--- config.mk ---
export PLATFORM = ihp-sg13g2
export DESIGN_NAME = pipe_stage_buf
export DESIGN_NICKNAME = d
export VERILOG_FILES = /design/src/rtl/pipe_stage_buf.sv
export SDC_FILE = /design/constraint.sdc
export NUM_CORES = 1
export LEC_CHECK = 0
export ABC_AREA = 0
export BUFFER_PORTS_ARGS = -buffer_cell sg13g2_buf_2
export CAP_MARGIN = 0
export CELL_PAD_IN_SITES_DETAIL_PLACEMENT = 0
export CELL_PAD_IN_SITES_GLOBAL_PLACEMENT = 1
export CORE_MARGIN = 35
export CORE_UTILIZATION = 48
export CTS_BUF_LIST = sg13g2_buf_4
export CTS_CLUSTER_SIZE = 7
export DETAILED_ROUTE_END_ITERATION = 7
export PLACE_DENSITY_LB_ADDON = 0.1
export SETUP_SLACK_MARGIN = 0.5
export SLEW_MARGIN = 25
export SYNTH_ARGS = -nofsm -noshare
export SYNTH_HDL_FRONTEND = slang
export SYNTH_SLANG_ARGS = --single-unit
--- constraint.sdc ---
create_clock -name clk -period 2.1 [get_ports clk]
set_input_delay 0.63 -clock clk [delete_from_list [all_inputs] [get_ports clk]]
set_output_delay 0.63 -clock clk [all_outputs]
set_load 0.005 [all_outputs]
--- src/rtl/pipe_stage_buf.sv ---
// Pipeline-stage register carrying an instruction packet plus NUM_WORDS data
// words with a valid/ready handshake. With SKID=1 a second (skid) entry lets
// upstream ready come straight from the state register; with SKID=0 a single
// entry is held and upstream ready is combinational. Flush drops held entries,
// and a saturating counter records downstream back-pressure cycles.
module pipe_stage_buf #(
  parameter int WORD_WIDTH = 16,
  parameter int NUM_WORDS  = 3,
  parameter int PKT_WIDTH  = 32,
  parameter int SKID       = 1,
  parameter int CNT_WIDTH  = 16
) (
  input  logic                            clk,
  input  logic                            reset,
  input  logic                            in_valid,
  output logic                            in_ready,
  input  logic [PKT_WIDTH-1:0]            in_pkt,
  input  logic [NUM_WORDS*WORD_WIDTH-1:0] in_data,
  output logic                            out_valid,
  input  logic                            out_ready,
  output logic [PKT_WIDTH-1:0]            out_pkt,
  output logic [NUM_WORDS*WORD_WIDTH-1:0] out_data,
  input  logic                            flush,
  output logic [1:0]                      occupancy,
  output logic [CNT_WIDTH-1:0]            stall_cnt
);

  localparam int                   DW      = NUM_WORDS * WORD_WIDTH;
  localparam bit                   SKID_EN = (SKID != 32'sd0);
  localparam logic [CNT_WIDTH-1:0] CNT_MAX = {CNT_WIDTH{1'b1}};
  localparam logic [CNT_WIDTH-1:0] CNT_ONE = CNT_WIDTH'(1);

  // Encoding equals the number of held entries.
  typedef enum logic [1:0] {
    ST_EMPTY = 2'd0,
    ST_ONE   = 2'd1,
    ST_FULL  = 2'd2
  } state_e;

  state_e                 state_q, state_d;
  logic [PKT_WIDTH-1:0]   main_pkt_q, main_pkt_d;
  logic [DW-1:0]          main_data_q, main_data_d;
  logic [PKT_WIDTH-1:0]   skid_pkt_q, skid_pkt_d;
  logic [DW-1:0]          skid_data_q, skid_data_d;
  logic [CNT_WIDTH-1:0]   stall_cnt_q, stall_cnt_d;

  logic in_fire_s;
  logic out_fire_s;
  logic load_main_in_s;
  logic load_main_skid_s;
  logic load_skid_s;

  // Handshake outputs decoded from the state register (SKID=0 ready also looks at out_ready).
  always_comb begin
    out_valid = (state_q != ST_EMPTY);
    case (state_q)
      ST_EMPTY: occupancy = 2'd0;
      ST_ONE:   occupancy = 2'd1;
      ST_FULL:  occupancy = 2'd2;
      default:  occupancy = 2'd0;
    endcase
    if (SKID_EN) begin
      in_ready = (state_q != ST_FULL);
    end else begin
      in_ready = out_ready | (state_q == ST_EMPTY);
    end
    in_fire_s  = in_valid & in_ready;
    out_fire_s = out_valid & out_ready;
  end

  // Next-state and payload-move decisions; flush empties the stage and suppresses all captures.
  always_comb begin
    state_d          = state_q;
    load_main_in_s   = 1'b0;
    load_main_skid_s = 1'b0;
    load_skid_s      = 1'b0;
    case (state_q)
      ST_EMPTY: begin
        if (in_fire_s) begin
          state_d        = ST_ONE;
          load_main_in_s = 1'b1;
        end else begin
          state_d = ST_EMPTY;
        end
      end
      ST_ONE: begin
        if (in_fire_s && out_fire_s) begin
          state_d        = ST_ONE;
          load_main_in_s = 1'b1;
        end else if (in_fire_s && SKID_EN) begin
          state_d     = ST_FULL;
          load_skid_s = 1'b1;
        end else if (out_fire_s) begin
          state_d = ST_EMPTY;
        end else begin
          state_d = ST_ONE;
        end
      end
      ST_FULL: begin
        if (out_fire_s) begin
          state_d          = ST_ONE;
          load_main_skid_s = 1'b1;
        end else begin
          state_d = ST_FULL;
        end
      end
      default: begin
        state_d = ST_EMPTY;
      end
    endcase
    if (flush) begin
      state_d          = ST_EMPTY;
      load_main_in_s   = 1'b0;
      load_main_skid_s = 1'b0;
      load_skid_s      = 1'b0;
    end else begin
      state_d = state_d;
    end
  end

  // Payload next values: registers change only when an entry is captured or promoted.
  always_comb begin
    main_pkt_d  = main_pkt_q;
    main_data_d = main_data_q;
    skid_pkt_d  = skid_pkt_q;
    skid_data_d = skid_data_q;
    if (load_main_in_s) begin
      main_pkt_d  = in_pkt;
      main_data_d = in_data;
    end else if (load_main_skid_s) begin
      main_pkt_d  = skid_pkt_q;
      main_data_d = skid_data_q;
    end else begin
      main_pkt_d  = main_pkt_q;
      main_data_d = main_data_q;
    end
    if (load_skid_s) begin
      skid_pkt_d  = in_pkt;
      skid_data_d = in_data;
    end else begin
      skid_pkt_d  = skid_pkt_q;
      skid_data_d = skid_data_q;
    end
  end

  // Back-pressure counter: counts stalled presentation cycles and sticks at all-ones.
  always_comb begin
    stall_cnt_d = stall_cnt_q;
    if (out_valid && !out_ready && (stall_cnt_q != CNT_MAX)) begin
      stall_cnt_d = stall_cnt_q + CNT_ONE;
    end else begin
      stall_cnt_d = stall_cnt_q;
    end
  end

  // State, payload and counter registers; reset clears everything and dominates flush.
  always_ff @(posedge clk) begin
    if (reset) begin
      state_q     <= ST_EMPTY;
      main_pkt_q  <= '0;
      main_data_q <= '0;
      skid_pkt_q  <= '0;
      skid_data_q <= '0;
      stall_cnt_q <= '0;
    end else begin
      state_q     <= state_d;
      main_pkt_q  <= main_pkt_d;
      main_data_q <= main_data_d;
      skid_pkt_q  <= skid_pkt_d;
      skid_data_q <= skid_data_d;
      stall_cnt_q <= stall_cnt_d;
    end
  end

  assign out_pkt   = main_pkt_q;
  assign out_data  = main_data_q;
  assign stall_cnt = stall_cnt_q;

endmodule

==> flow_results.org, run 1 <==
** Outcome
- The run finished, with violations left.
- Violated checks :: fanout limit

** Placement
- Detailed placement finished with a half-perimeter wire length of about 32000 µm.
- At the end of routability-driven placement, the weighted congestion stood at approximately 0.54.
- Cell area after placement :: approximately 20000 µm²
- Once placement completed, the tool counted placed cells totaling 1520.
- Count of buffers from port buffering :: 184

** Floorplan
- Well-tap cell count :: 0
- Starting density of the core :: 0.4948
- Measured along the x axis, the die boundary spans 256.9 µm.
- Io pins :: 185
- From bottom edge to top edge, the die measures 256.9 µm.
- The floorplan step defined a die boundary enclosing 65980 µm².
- Std cell rows :: 48
- The floorplan step defined a core boundary enclosing about 34000 µm².

** Detailed routing
- First-iteration detailed-routing DRC count :: 391
- Once detail routing completed, the nets flagged for antenna violations numbered 0.
- Top Layer Used :: Metal5
- Amount of wire on Metal3 after detailed routing :: 17770 µm
- Number of vias in the routed layout :: 8432
- After detailed routing, the total wire length is 38930 µm.
- Metal4 wire length :: 637 µm
- Dividing the detail-routed wire length by the instance count gives 24.56 µm.
- The detailed router put a total of 20510 µm of wire on Metal2.
- In the routed design, unresolved DRC markers number 0.
- Vias per inst :: ~5.3
- Number of search-and-repair iterations in the first detailed-routing pass :: 4

** CTS
- Clock tree synthesis selected as its root buffer the cell buf_4.
- TritonCTS built the clock tree.
- Clock-pin slew reported for the worst setup and hold paths after clock tree synthesis :: about 0.05 ns
- The H-tree was split into 5 levels.
- Maximum clock insertion buffer count :: 3
- The clock drives approximately 180 sinks.
- In this run, post-CTS hold repair placed 0 buffers.
- The clock reaches the later pin of the worst-skew pair after 0.40 ns.
- Number of buffers added by the clock tree synthesis step :: 49

** Synth
- Counting every instance in the synthesized netlist gives 1105.
- Synth top cells by count :: 178 x dfrbpq_1, 172 x a21oi_1, 171 x nor3_1
- The share of the Yosys chip area taken by registers is 0.5202.
- Dominant synthesized flop cell :: dfrbpq_1
- Share of Yosys cell area claimed by the top area cell type :: 0.5202
- Synthesis warning total :: 1
- Cell type with the largest total area after synthesis :: dfrbpq_1
- The netlist uses 27 different library cells.
- Most repeated cell in the gate-level netlist after synthesis :: dfrbpq_1
- Counting flops and latches in the post-synthesis netlist gives about 180.
- Synthesized area :: 16760 µm²
- Each instance of the synthesized netlist takes up on average 15.17 µm².
- Synth area leaders :: dfrbpq_1 52%, a21oi_1 9.3%, nor3_1 9.3%

** Worst setup path
- The setup path with the least slack is of type reg2out.
- CP max FO :: 4
- For the worst setup path, the data required time is 1.47 ns.
- Worst R2R Path Depth :: 9
- Arr. time, crit path :: 0.87 ns
- Type of destination of the critical path :: output pin
- STA classifies the critical path startpoint as a flip-flop.

** Pwr
- Summed over all cells, the static leakage comes to 876.3 nW.
- Power Internal :: 5.806 mW
- For this design the ratio of total power to cell area is approximately 330 nW/µm².
- Of the total power, combinational logic draws 0.076.
- Net Sw Frac :: 0.1714
- Of the total power, the clock network draws 0.246.
- The analysis attributes to net switching a power of 1.201 mW.
- Total power consumption of the routed design :: 7.009 mW
- The share of total power dissipated in sequential elements is 0.678.
- Largest voltage drop on the vdd net :: 6721 µV

** Worst hold path
- Along the worst hold path, the cell count comes to 2.
- The tightest min-delay check is of the reg2reg type.

** STA
- For the final database, setup skew stands at between 0.01 and 0.015 ns.
- Timing would allow up to approximately 0.67 GHz.
- Measured against its own limit, the worst slew margin works out to 0.8402.
- On the final layout, the worst hold slack is 0.3001 ns.
- Final hold vios :: 0
- Setup repair after global routing left no endpoint under its margin.
- Adding up every negative setup slack in the final design gives 0 ns.
- Setup violations remaining at the end of the flow were counted as 0.
- At the pin with the least slew margin, the transition time is between 0.4 and 0.5 ns.
- Final cycle utilization of the critical path :: 0.7159
- Counting I/O delays and the setup requirement, the final critical path takes between 1.5 and 2 ns.
- Pins over their fanout limit :: 1
- The max-slew violation total from the final report is 0.

** Layout
- Of the cells placed in the final design, the portion with a size suffix greater than 1 is 0.1735.
- 0 antenna diodes ended up in the layout.
- The sequential cells in the finished layout cover a total of approximately 8700 µm².
- With fillers left out, the area of the finished cells amounts to 20970 µm².
- After filler insertion, the fill cell instance count of the layout stands at 1918.
- The final layout contains about 1.7k nets.
- Layout Area Growth over Synthesis :: 25.09%
- The finished layout holds 1585 standard cells, fillers aside.
- Area used by multi-input combinational logic :: around 6600 µm²

** GRT
- Total congestion overflow after global routing :: 0
- For this run, the total global-route usage over all layers was measured as 0.07661.
- The first global-routing pass estimated between 50000 and 60000 µm of wire.
- Largest net degree at the start of global routing :: 17
- Vias in the first global route :: between 8k and 9k
- The initial antenna violation count was 0.

** Job
- Max-capacitance violation count :: 0
-- worst paths after layout --
| check | start | slack (ns) | endpoint |
|---|---|---|---|
| max | state_q[0]$_SDFF_PP0_ | 0.60 | occupancy[1] |
| min | skid_data_q[37]$_SDFFE_PP0P_ | 0.30 | skid_data_q[37]$_SDFFE_PP0P_ |
| max reg2reg | state_q[0]$_SDFF_PP0_ | 0.70 | out_data[43]$_SDFFE_PP0P_ |
| min reg2reg | skid_data_q[37]$_SDFFE_PP0P_ | 0.30 | skid_data_q[37]$_SDFFE_PP0P_ |
-- layout make-up --
| type | instances | area share |
|---|---|---|
| flip-flops and latches | 178 | 0.4161 |
| multi-input cells | 731 | 0.3155 |
| repair buffers | 342 | 0.1449 |
| tie cells | 178 | 0.06161 |
| clock buffers | 49 | 0.03392 |
| inverters | 93 | 0.02432 |
| clock inverters | 14 | 0.003634 |
-- cell families (layout without fill, tap and decap cells) --
kind of cell / count (synthesis) / count (layout) / share of synthesized area
simple gates: 548 / 548 / 0.2912
mux: 5 / 5 / 0.005412
other cells: 1 / 178 / 0.0004330
compound gates: 178 / 178 / 0.09753
flops: 178 / 178 / 0.5202
buf+inv: 195 / 498 / 0.08519
-- repair_timing --
item | in CTS | in global routing
setup endpoints to repair | 2 | 4
gates resized for setup | 2 | 3
setup buffers | 0 | 2
pin swaps | 0 | 1
-- placed cells by master, fill, tap and decap left out --
cell,n
buf_2,203
nor4_2,2
nand2b_2,1
tiehi,178
buf_8,7
nor2_1,90
and4_1,3
and2_1,3
nand3_1,6
buf_16,1
nor2_2,2
dfrbpq_1,176
inv_1,105
a221oi_1,3
a21oi_1,172
nor4_1,5
dfrbpq_2,2
and3_1,82
a21o_1,1
inv_2,2
nor2b_1,8
buf_4,54
nor3_1,171
buf_1,126
nand2b_1,2
nor3_2,1
nand4_1,8
o21ai_1,2
mux2_1,5
nand2_1,164
-- layer usage --
metal | vias to the layer above | GRT usage
Metal1 | 4587 | -
Metal2 | 3754 | 0.1852
Metal3 | 89 | 0.1262
Metal4 | 2 | 0.0009113
Metal5 | - | 0
-- per-stage QoR --
step | utilization | setup WS, ns
finish | 0.6189 | 0.5965
global placement | 0.5948 | 0.2388
detailed placement | 0.5948 | 0.2508
global route | 0.6189 | 0.4956
CTS | 0.6182 | 0.5026
floorplan | - | 0.6492
-- critical path: stages (launching register included) --
cell      delay [ns]
dfrbpq_2        0.20
nand2b_2        0.12
inv_2           0.07
buf_2           0.09
-- state kept, by name (all words and copies together), names as in the netlist --
signal	cells
out_data	48
skid_data_q	48
out_pkt	32
skid_pkt_q	32
stall_cnt	16
state_q	2
-- power by group through the flow --
stage                     clock network (mW)  registers [mW]  logic (mW)
final                                   1.72            4.75       0.534
after floorplan                            0            4.81       0.267
after global placement                     0            4.81       0.532
after detailed placement                   0            4.81       0.533
after CTS                               1.76            4.75       0.535
after global routing                    1.91            4.75       0.607
Power figures use the tool's default switching activity.
==> run 2, diff against run 1 <==
--- a/config.mk
+++ b/config.mk
@@ -5,13 +5,13 @@
 export SDC_FILE = /design/constraint.sdc
 export NUM_CORES = 1
 export LEC_CHECK = 0
-export ABC_AREA = 0
+export ABC_AREA = 1
 export BUFFER_PORTS_ARGS = -buffer_cell sg13g2_buf_2
 export CAP_MARGIN = 0
 export CELL_PAD_IN_SITES_DETAIL_PLACEMENT = 0
 export CELL_PAD_IN_SITES_GLOBAL_PLACEMENT = 1
 export CORE_MARGIN = 35
-export CORE_UTILIZATION = 48
+export CORE_UTILIZATION = 44
 export CTS_BUF_LIST = sg13g2_buf_4
 export CTS_CLUSTER_SIZE = 7
 export DETAILED_ROUTE_END_ITERATION = 7
==> constraint.sdc (replaced) <==
create_clock -name clk -period 1.5 [get_ports clk]
set_input_delay 0.45 -clock clk [delete_from_list [all_inputs] [get_ports clk]]
set_output_delay 0.45 -clock clk [all_outputs]
set_load 0.005 [all_outputs]
==> run 2 against run 1 <==
The flow still finishes with violations (fanout limit). Largest power group unchanged. Global-route usage decreased by 0.073 points. Synthesized area decreased by 10%. Worst setup slack got worse by 0.55 ns. Critical endpoint is now stall_cnt[7]$_SDFFE_PP0P_. Core utilization increased by 15 points.
==> flow_results.org, run 2 <==
** CTS
- H-tree depth :: 5
- CTS tree :: done
- Maximum clock insertion buffer count :: 3
- Cts hold-fix bufs :: 0
- For this design, the sink count on the clock tree is 178.
- Clock-pin slew was measured on the worst setup and hold paths at roughly 0.04 ns.
- In this run, CTS created clock tree buffers numbering 49.
- CTS root buf :: buf_4
- Clock latency on the worst-skew pair :: 0.40 ns

** Pwr
- Of the total power, combinational logic draws 0.111.
- Sequential Power Share :: 0.653
- The worst-case IR drop observed on VDD is 8669 µV.
- Power Internal :: 8.477 mW
- Total power consumption of the routed design :: 10.25 mW
- For this design the static power due to leakage is 737.1 nW.
- Clock network power share :: 0.236
- Of the total power, the share spent switching nets is 0.1730.
- In this run the power spent charging and discharging nets is 1.774 mW.
- For this design the ratio of total power to cell area is 396.3 nW/µm².

** Worst setup path
- The most critical setup path has its startpoint at stall_cnt[2]$_SDFFE_PP0P_.
- Walking the worst path, the cells encountered are buf_8, inv_4, nor3_2, nand4_1, buf_2, buf_1, buf_1, buf_1, buf_1, buf_1, buf_1, xnor2_1, nand3_1, a21oi_2.
- Across all register-to-register paths, the minimum setup slack is roughly 0.048 ns.
- The worst setup path is captured at a flip-flop.
- End of the worst register-to-register path :: stall_cnt[7]$_SDFFE_PP0P_
- The largest single stage delay on the critical path is 0.20 ns.
- R2R Path Start :: stall_cnt[2]$_SDFFE_PP0P_
- Crit start category :: flip-flop
- Critical Path Most Common Cell :: buf_1
- CP max FO :: 4
- Data arrives at the worst endpoint at 1.72 ns.
- Counting cells, the worst reg-to-reg path comes to 14.
- By startpoint and endpoint, the worst setup path is classified as reg2reg.
- STA puts the critical path data required time at ~1.8 ns.
- On the critical path, the stage with the largest delay is an instance of dfrbpq_2.

** Synth
- Share of Yosys cell area claimed by the top area cell type :: 0.5786
- Synthesis produced 938 cells.
- Most repeated cell in the gate-level netlist after synthesis :: o21ai_1
- Synthesized flop and latch total :: 178
- For this run, the number of Yosys warnings is 1.
- Synth top cells by count :: 235 x o21ai_1, 178 x dfrbpq_1, 172 x a21oi_1
- Of all cell types, the one taking the most synthesized area is dfrbpq_1.
- Sequential-to-total area share from yosys stat :: 0.5786
- Synthesized area :: 15070 µm²
- After synthesis, the mean cell area works out to 16.07 µm².
- Post-synthesis cell type count :: 27
- Dominant synthesized flop cell :: dfrbpq_1
- Sorting the synthesized cells by area gives the leading types as dfrbpq_1 58%, o21ai_1 14%, a21oi_1 10%.

** Layout
- The library cell used most frequently in the layout, excluding fill and tap cells, is o21ai_1.
- Number of non-filler instances in the completed layout :: 1602
- Diodes inserted :: 0
- The top cell types in the final layout, fill and taps aside, are 235 x o21ai_1, 178 x tiehi, 164 x buf_1.
- Total Nets Final :: 1675
- Non-Filler Cell Area, Final :: ~26000 µm²
- Layout Area Growth over Synthesis :: 71.65%
- Util after Layout :: 0.7715
- Proportion of layout cells with a drive suffix above 1 :: 0.3514

** Worst hold path
- For hold timing, the worst endpoint is skid_pkt_q[24]$_SDFFE_PP0P_.
- Hold Path Depth :: 3
- Hold_sp :: in_pkt[24]
- Hold crit path type :: in2reg

** STA
- The max-slew violation total from the final report is 0.
- Across all setup checks in the final design, the least slack found is 0.04830 ns.
- Worst hold slack :: 0.2666 ns
- Final cycle utilization of the critical path :: 0.9678
- Setup repair after global routing could not meet its margin everywhere.
- Fmax :: between 0.6 and 0.7 GHz
- Slew at the pin closest to its max-slew limit :: 0.2041 ns
- Setup-violating endpoint count in the final report :: 0
- Max-slew headroom :: 0.9186
- Sum of negative setup slack :: 0 ns
- Minimum clock period :: around 1.5 ns
- Final hold vios :: 0
- Clock skew on the completed layout was measured at 0.01090 ns.
- Pins over their fanout limit :: 1

** Placement
- RePlAce Congestion :: 0.5248
- The HPWL after detailed placement is 29130 µm.
- Once placement completed, the tool counted placed cells totaling 1380.
- In this run the tool buffered the top-level ports with 184 buffer cells.
- Prior to clock tree synthesis, the placed netlist has a worst setup slack of -0.01426 ns.
- The placed instances occupy a cell area of just under 20000 µm².

** Floorplan
- Die area :: 65060 µm²
- The flow inserted 0 tap cells.
- Measured along the x axis, the die boundary spans roughly 260 µm.
- The initialized floorplan defines 48 standard-cell rows.
- During I/O placement, the number of pins put on the boundary was 185.
- The core region is 33530 µm².
- For this configuration, the core starts out at a cell density of 0.4495.
- The die is approximately 260 µm tall.

** Detailed routing
- Vias per inst :: 5.247
- For this run, design rule violations remaining after detail routing come to 0.
- Antenna-violating nets left :: 0
- First-iteration detailed-routing DRC count :: 474
- Number of search-and-repair iterations in the first detailed-routing pass :: 4
- Total detailed-routing wirelength :: roughly 41000 µm
- Number of vias in the routed layout :: 8406
- Routed wire per std cell :: 25.45 µm

** GRT
- Initial antenna violation count :: 0
- For this run the aggregate overflow at the end of global routing stands at 0.
- Entering global routing, the biggest net connects 17 pins.
- In the global route stage, overall resource usage came out at 0.07589.
- First-pass GRT wire length :: 57480 µm
- Vias in the first global route :: 8395

** Job
- The tool flagged a number of max-cap violations equal to 0.

** Outcome
- Outcome :: finished, violations left
- Violated checks :: fanout limit
==> run 2: critical path: cells and delay by family (launching register included) <==
kind	cells	cell delay, ns
buffers and inverters	9	0.65
AND/OR/NAND/NOR	3	0.34
flip-flops	1	0.20
AO/OA/AOI/OAI	1	0.08
XOR/XNOR	1	0.07
==> run 2: power groups by stage <==
stage	registers (mW)	logic (mW)	clock network (mW)
after detailed placement	6.74	0.720	0
final	6.69	1.14	2.42
after CTS	6.66	0.971	2.46
after floorplan	6.73	0.418	0
after global routing	6.69	1.23	2.68
after global placement	6.73	0.713	0
==> run 2: per-layer routing <==
layer	vias to the layer above	track usage	wire (µm)
Metal4	0	0.001241	902
Metal3	177	0.1209	17020
Metal5	-	0	0
Metal2	3771	0.1881	22850
Metal1	4458	-	-
==> run 2: repair_timing <==
item	4_1_cts	5_1_grt
setup endpoints to repair	276	276
cloned	0	0
gates resized for setup	279	189
setup buffers	97	62
pin swaps	72	98
==> run 2: cell families after synthesis <==
logic type                synth area share
xor gates and xnor gates          0.005779
other                            0.0004816
AOI/OAI and AO/OA                   0.2489
buffers and inverters              0.07838
DFF                                 0.5786
and+or+nand+nor                    0.08789
==> run 2: worst max-delay path by stage <==
stage	to	slack (ns)	cells past startpoint
CTS	stall_cnt[8]$_SDFFE_PP0P_	0.07	10
global route	stall_cnt[7]$_SDFFE_PP0P_	-0.04	10
detailed placement	stall_cnt[13]$_SDFFE_PP0P_	-0.01	9
finish	stall_cnt[7]$_SDFFE_PP0P_	0.05	14
floorplan	stall_cnt[2]$_SDFFE_PP0P_	0.22	10
global placement	out_pkt[20]$_SDFFE_PP0P_	0.0009	8
==> run 2: area by class of cell <==
class                      count  area, µm²
timing repair buffer         498       8660
tie                          178       1292
fill                        1381       7662
inverter                     105      622.3
clock inverter                14      76.20
multi-input combinational    580       5692
clock buffer                  49      711.2
sequential                   178       8814
==> run 3, diff against run 2 <==
--- a/config.mk
+++ b/config.mk
@@ -8,10 +8,10 @@
 export ABC_AREA = 1
 export BUFFER_PORTS_ARGS = -buffer_cell sg13g2_buf_2
 export CAP_MARGIN = 0
-export CELL_PAD_IN_SITES_DETAIL_PLACEMENT = 0
-export CELL_PAD_IN_SITES_GLOBAL_PLACEMENT = 1
+export CELL_PAD_IN_SITES_DETAIL_PLACEMENT = 2
+export CELL_PAD_IN_SITES_GLOBAL_PLACEMENT = 2
 export CORE_MARGIN = 35
-export CORE_UTILIZATION = 44
+export CORE_UTILIZATION = 36
 export CTS_BUF_LIST = sg13g2_buf_4
 export CTS_CLUSTER_SIZE = 7
 export DETAILED_ROUTE_END_ITERATION = 7
==> run 3 against run 2 <==
Worst setup slack got worse by 0.31 ns. Routed wire length increased by 50%. The flow finishes with violations (fanout limit, setup timing). Sequential share of layout area grew 1.2 points. Count of clock-buffer cells in the layout stayed put. Largest cell class unchanged. Sequential power barely moved. Global-route usage grew 0.36 points. Non-clock buffer count increased by 8. Die area grew 16%.
==> flow_results.org, run 3 (synthesis results as in run 2) <==
** STA
- Slack of the critical path :: -0.2624 ns
- The total count of hold-check failures in the final report is 0.
- Number of max-slew violations in the final report :: 0
- Fmax :: between 0.5 and 0.6 GHz
- The number of max-fanout violations in the final report came to 1.
- Max-slew headroom :: 0.8943
- Setup repair after global routing could not meet its margin everywhere.
- Setup-violating endpoint count in the final report :: 16
- Slew at the pin closest to its max-slew limit :: 0.2651 ns
- For the final database, setup skew stands at between 0.015 and 0.02 ns.
- Minimum clock period :: 1.762 ns
- Of the available clock period, the critical path in the final layout requires 1.175.

** Pwr
- The internal portion of the total power is around 8.4 mW.
- Largest voltage drop on the vdd net :: between 10000 and 15000 µV
- For this design the static power due to leakage is 1198 nW.
- Of the total power, the share spent switching nets is 0.1987.
- The share of total power dissipated in the clock network is 0.252.
- Of the total power, registers draw 0.641.
- In this run the power spent charging and discharging nets is between 2 and 2.5 mW.
- Of the total power, combinational logic draws 0.107.
- For this design the ratio of total power to cell area is about 420 nW/µm².

** CTS
- Cts hold-fix bufs :: 0
- Clock-pin slew reported for the worst setup and hold paths after clock tree synthesis :: 0.06 ns
- Number of buffers added by the clock tree synthesis step :: 49
- The root buffer cell chosen for the clock tree is buf_4.
- H-tree depth :: 5
- Maximum clock insertion buffer count :: 3
- Clock latency on the worst-skew pair :: between 0.4 and 0.5 ns
- TritonCTS built the clock tree.
- For this design, the sink count on the clock tree is 178.

** Floorplan
- The floorplan step set the die height to 274.6 µm.
- The floorplan step defined a core boundary enclosing 40970 µm².
- In this run the horizontal extent of the chip is between 200 and 300 µm.
- Die area :: between 70000 and 80000 µm²
- In this run the count of I/O pins placed on the die edge is 185.
- Well-tap cell count :: 0
- Starting density of the core :: 0.3679
- Std cell rows :: 53

** Detailed routing
- The first detailed-routing pass ran for 4 iterations.
- First-iteration detailed-routing DRC count :: roughly 510
- In the routed layout, each cell is associated on average with a via count of 5.852.
- The routed layout has 9421 vias.
- In the routed design, unresolved DRC markers number 0.
- After detailed routing, the average wire length per cell comes to 38.08 µm.
- The count of nets left with antenna violations once routing finished came out at 0.
- Total detailed-routing wirelength :: 61310 µm

** Worst setup path
- Arr. time, crit path :: around 2.1 ns
- At the worst endpoint, the required time is about 1.8 ns.
- The cell family contributing the most delay on the critical path is buffers and inverters.
- CP max FO :: 4
- Traced cell by cell, the critical path runs through nand3_1, buf_1, buf_1, buf_1, buf_1, buf_1, buf_1, buf_1, buf_2, buf_1, buf_1, buf_1, buf_1, xnor2_1, nand3_1, a21oi_2.
- The critical path is of the reg2reg type.
- CP max stage delay :: around 0.21 ns
- Type of destination of the critical path :: flip-flop
- In this design, the critical path's most frequently occurring cell is buf_1.
- R2R Path Start :: stall_cnt[0]$_SDFFE_PP0P_
- Crit start category :: flip-flop
- End of the worst register-to-register path :: stall_cnt[3]$_SDFFE_PP0P_
- In this run the register-to-register setup slack is -0.26 ns.
- Worst path bufs/invs :: 12
- Highest-delay cell along the critical path :: dfrbpq_2
- Worst R2R Path Depth :: 16

** Layout
- Counting the fill cells in the layout gives 2352.
- In the layout the commonest cells are 235 x o21ai_1, 178 x tiehi, 177 x buf_1.
- The sequential cells in the finished layout cover a total of between 8000 and 9000 µm².
- Diodes inserted :: 0
- The library cell used most frequently in the layout, excluding fill and tap cells, is o21ai_1.
- Non-Filler Cell Area, Final :: 24990 µm²
- Proportion of layout cells with a drive suffix above 1 :: 0.3416
- At the end of the flow, the number of nets in the layout was 1683.
- Area used by multi-input combinational logic :: 5666 µm²
- Compared with the post-synthesis result, the final layout area differs by 65.81%.

** Outcome
- The flow ran to the end, but the final reports show violations.
- The final reports fail on fanout limit, setup timing.

** GRT
- Total global routing track utilization :: 0.07949
- For this run the aggregate overflow at the end of global routing stands at 0.
- Largest net degree at the start of global routing :: 17
- The number of global-route vias before repair was 9107.
- First-pass GRT wire length :: 69260 µm
- Initial antenna violation count :: 0

** Placement
- OpenSTA, run right after detailed placement, puts the worst setup slack at -0.003277 ns.
- RePlAce Congestion :: 0.5269
- The placed instances occupy a cell area of approximately 19000 µm².
- The HPWL after detailed placement is 33840 µm.
- In this run the tool buffered the top-level ports with 184 buffer cells.

** Worst hold path
- The path class of the tightest hold or removal check is in2reg.
- The path with the worst hold slack has its endpoint at skid_data_q[8]$_SDFFE_PP0P_.
- Hold_sp :: in_data[8]
- Counting instances, the worst hold path has a depth of 3.

** Job
- The tool flagged a number of max-cap violations equal to 0.
==> run 3: cell types whose count changed in the layout (fill, tap and decap cells not counted), moves of 4 or more <==
cell,delta
a21oi_1,-4
a21oi_2,+4
buf_1,+13
buf_16,-19
buf_2,+24
buf_4,+7
buf_8,-17
nand2_1,+15
nand2_2,-15
==> run 3: how the worst max path moves through the flow <==
| stage | slack (ns) | endpoint | cells after the start | from |
|---|---|---|---|---|
| 3_5_place_dp | -0.003 | stall_cnt[0]$_SDFFE_PP0P_ | 10 | stall_cnt[0]$_SDFFE_PP0P_ |
| 5_1_grt | -0.34 | stall_cnt[1]$_SDFFE_PP0P_ | 11 | stall_cnt[1]$_SDFFE_PP0P_ |
| 6_report | -0.26 | stall_cnt[3]$_SDFFE_PP0P_ | 16 | stall_cnt[0]$_SDFFE_PP0P_ |
| 4_1_cts | 0.03 | stall_cnt[0]$_SDFFE_PP0P_ | 10 | stall_cnt[2]$_SDFFE_PP0P_ |
| 2_1_floorplan | 0.22 | stall_cnt[2]$_SDFFE_PP0P_ | 10 | stall_cnt[2]$_SDFFE_PP0P_ |
| 3_3_place_gp | 0.04 | stall_cnt[13]$_SDFFE_PP0P_ | 10 | stall_cnt[0]$_SDFFE_PP0P_ |
==> run 3: layout make-up <==
| cell class | instances | area share |
|---|---|---|
| Inverter | 105 | 0.02454 |
| Tie cell | 178 | 0.05170 |
| Clock buffer | 49 | 0.02846 |
| Sequential cell | 178 | 0.3529 |
| Clock inverter | 14 | 0.003050 |
| Multi-Input combinational cell | 580 | 0.2268 |
| Timing Repair Buffer | 506 | 0.3126 |
==> run 3: worst register-to-register path, stage delays in order, from the launching register on <==
cell and delay (ns):
dfrbpq_2 0.21, nand3_1 0.15, buf_1 0.11, buf_1 0.07, buf_1 0.07, buf_1 0.07, buf_1 0.08, buf_1 0.09
buf_1 0.08, buf_2 0.08, buf_1 0.07, buf_1 0.07, buf_1 0.06, buf_1 0.07, xnor2_1 0.12, nand3_1 0.14
a21oi_2 0.10
==> run 3: per-stage QoR <==
| step | hold WS, ns | total power [mW] | util | cells | TNS [ns] |
|---|---|---|---|---|---|
| detailed placement | 0.2882 | 7.485 | 0.4718 | 1378 | -0.003277 |
| global placement | 0.2829 | 7.461 | 0.4718 | 1378 | 0 |
| CTS | 0.2454 | 9.979 | 0.5273 | 1520 | 0 |
| floorplan | 0.2704 | 7.150 | - | 1115 | 0 |
| finish | 0.2615 | 10.44 | 0.6100 | 1610 | -3.121 |
| global route | 0.2178 | 10.75 | 0.6100 | 1610 | -4.548 |
==> run 3: metal layers <==
layer,routed length (µm),vias to the layer above,GRT usage
Metal1,-,4457,-
Metal2,36190,4776,0.2061
Metal3,23500,188,0.1205
Metal4,1619,0,0
Metal5,0,-,0
==> run 3: power by group through the flow <==
stage | clock, mW | sequential, mW | combinational [mW]
floorplan | 0 | 6.73 | 0.418
global placement | 0 | 6.74 | 0.723
detailed placement | 0 | 6.74 | 0.744
CTS | 2.51 | 6.66 | 0.806
global route | 2.85 | 6.69 | 1.21
finish | 2.63 | 6.69 | 1.12
==> run 3: what timing repair did <==
action / CTS / global route
setup buffers: 79 / 90
endpoints found under the setup margin: 275 / 276
gates resized for setup: 115 / 264
pin swaps: 33 / 87
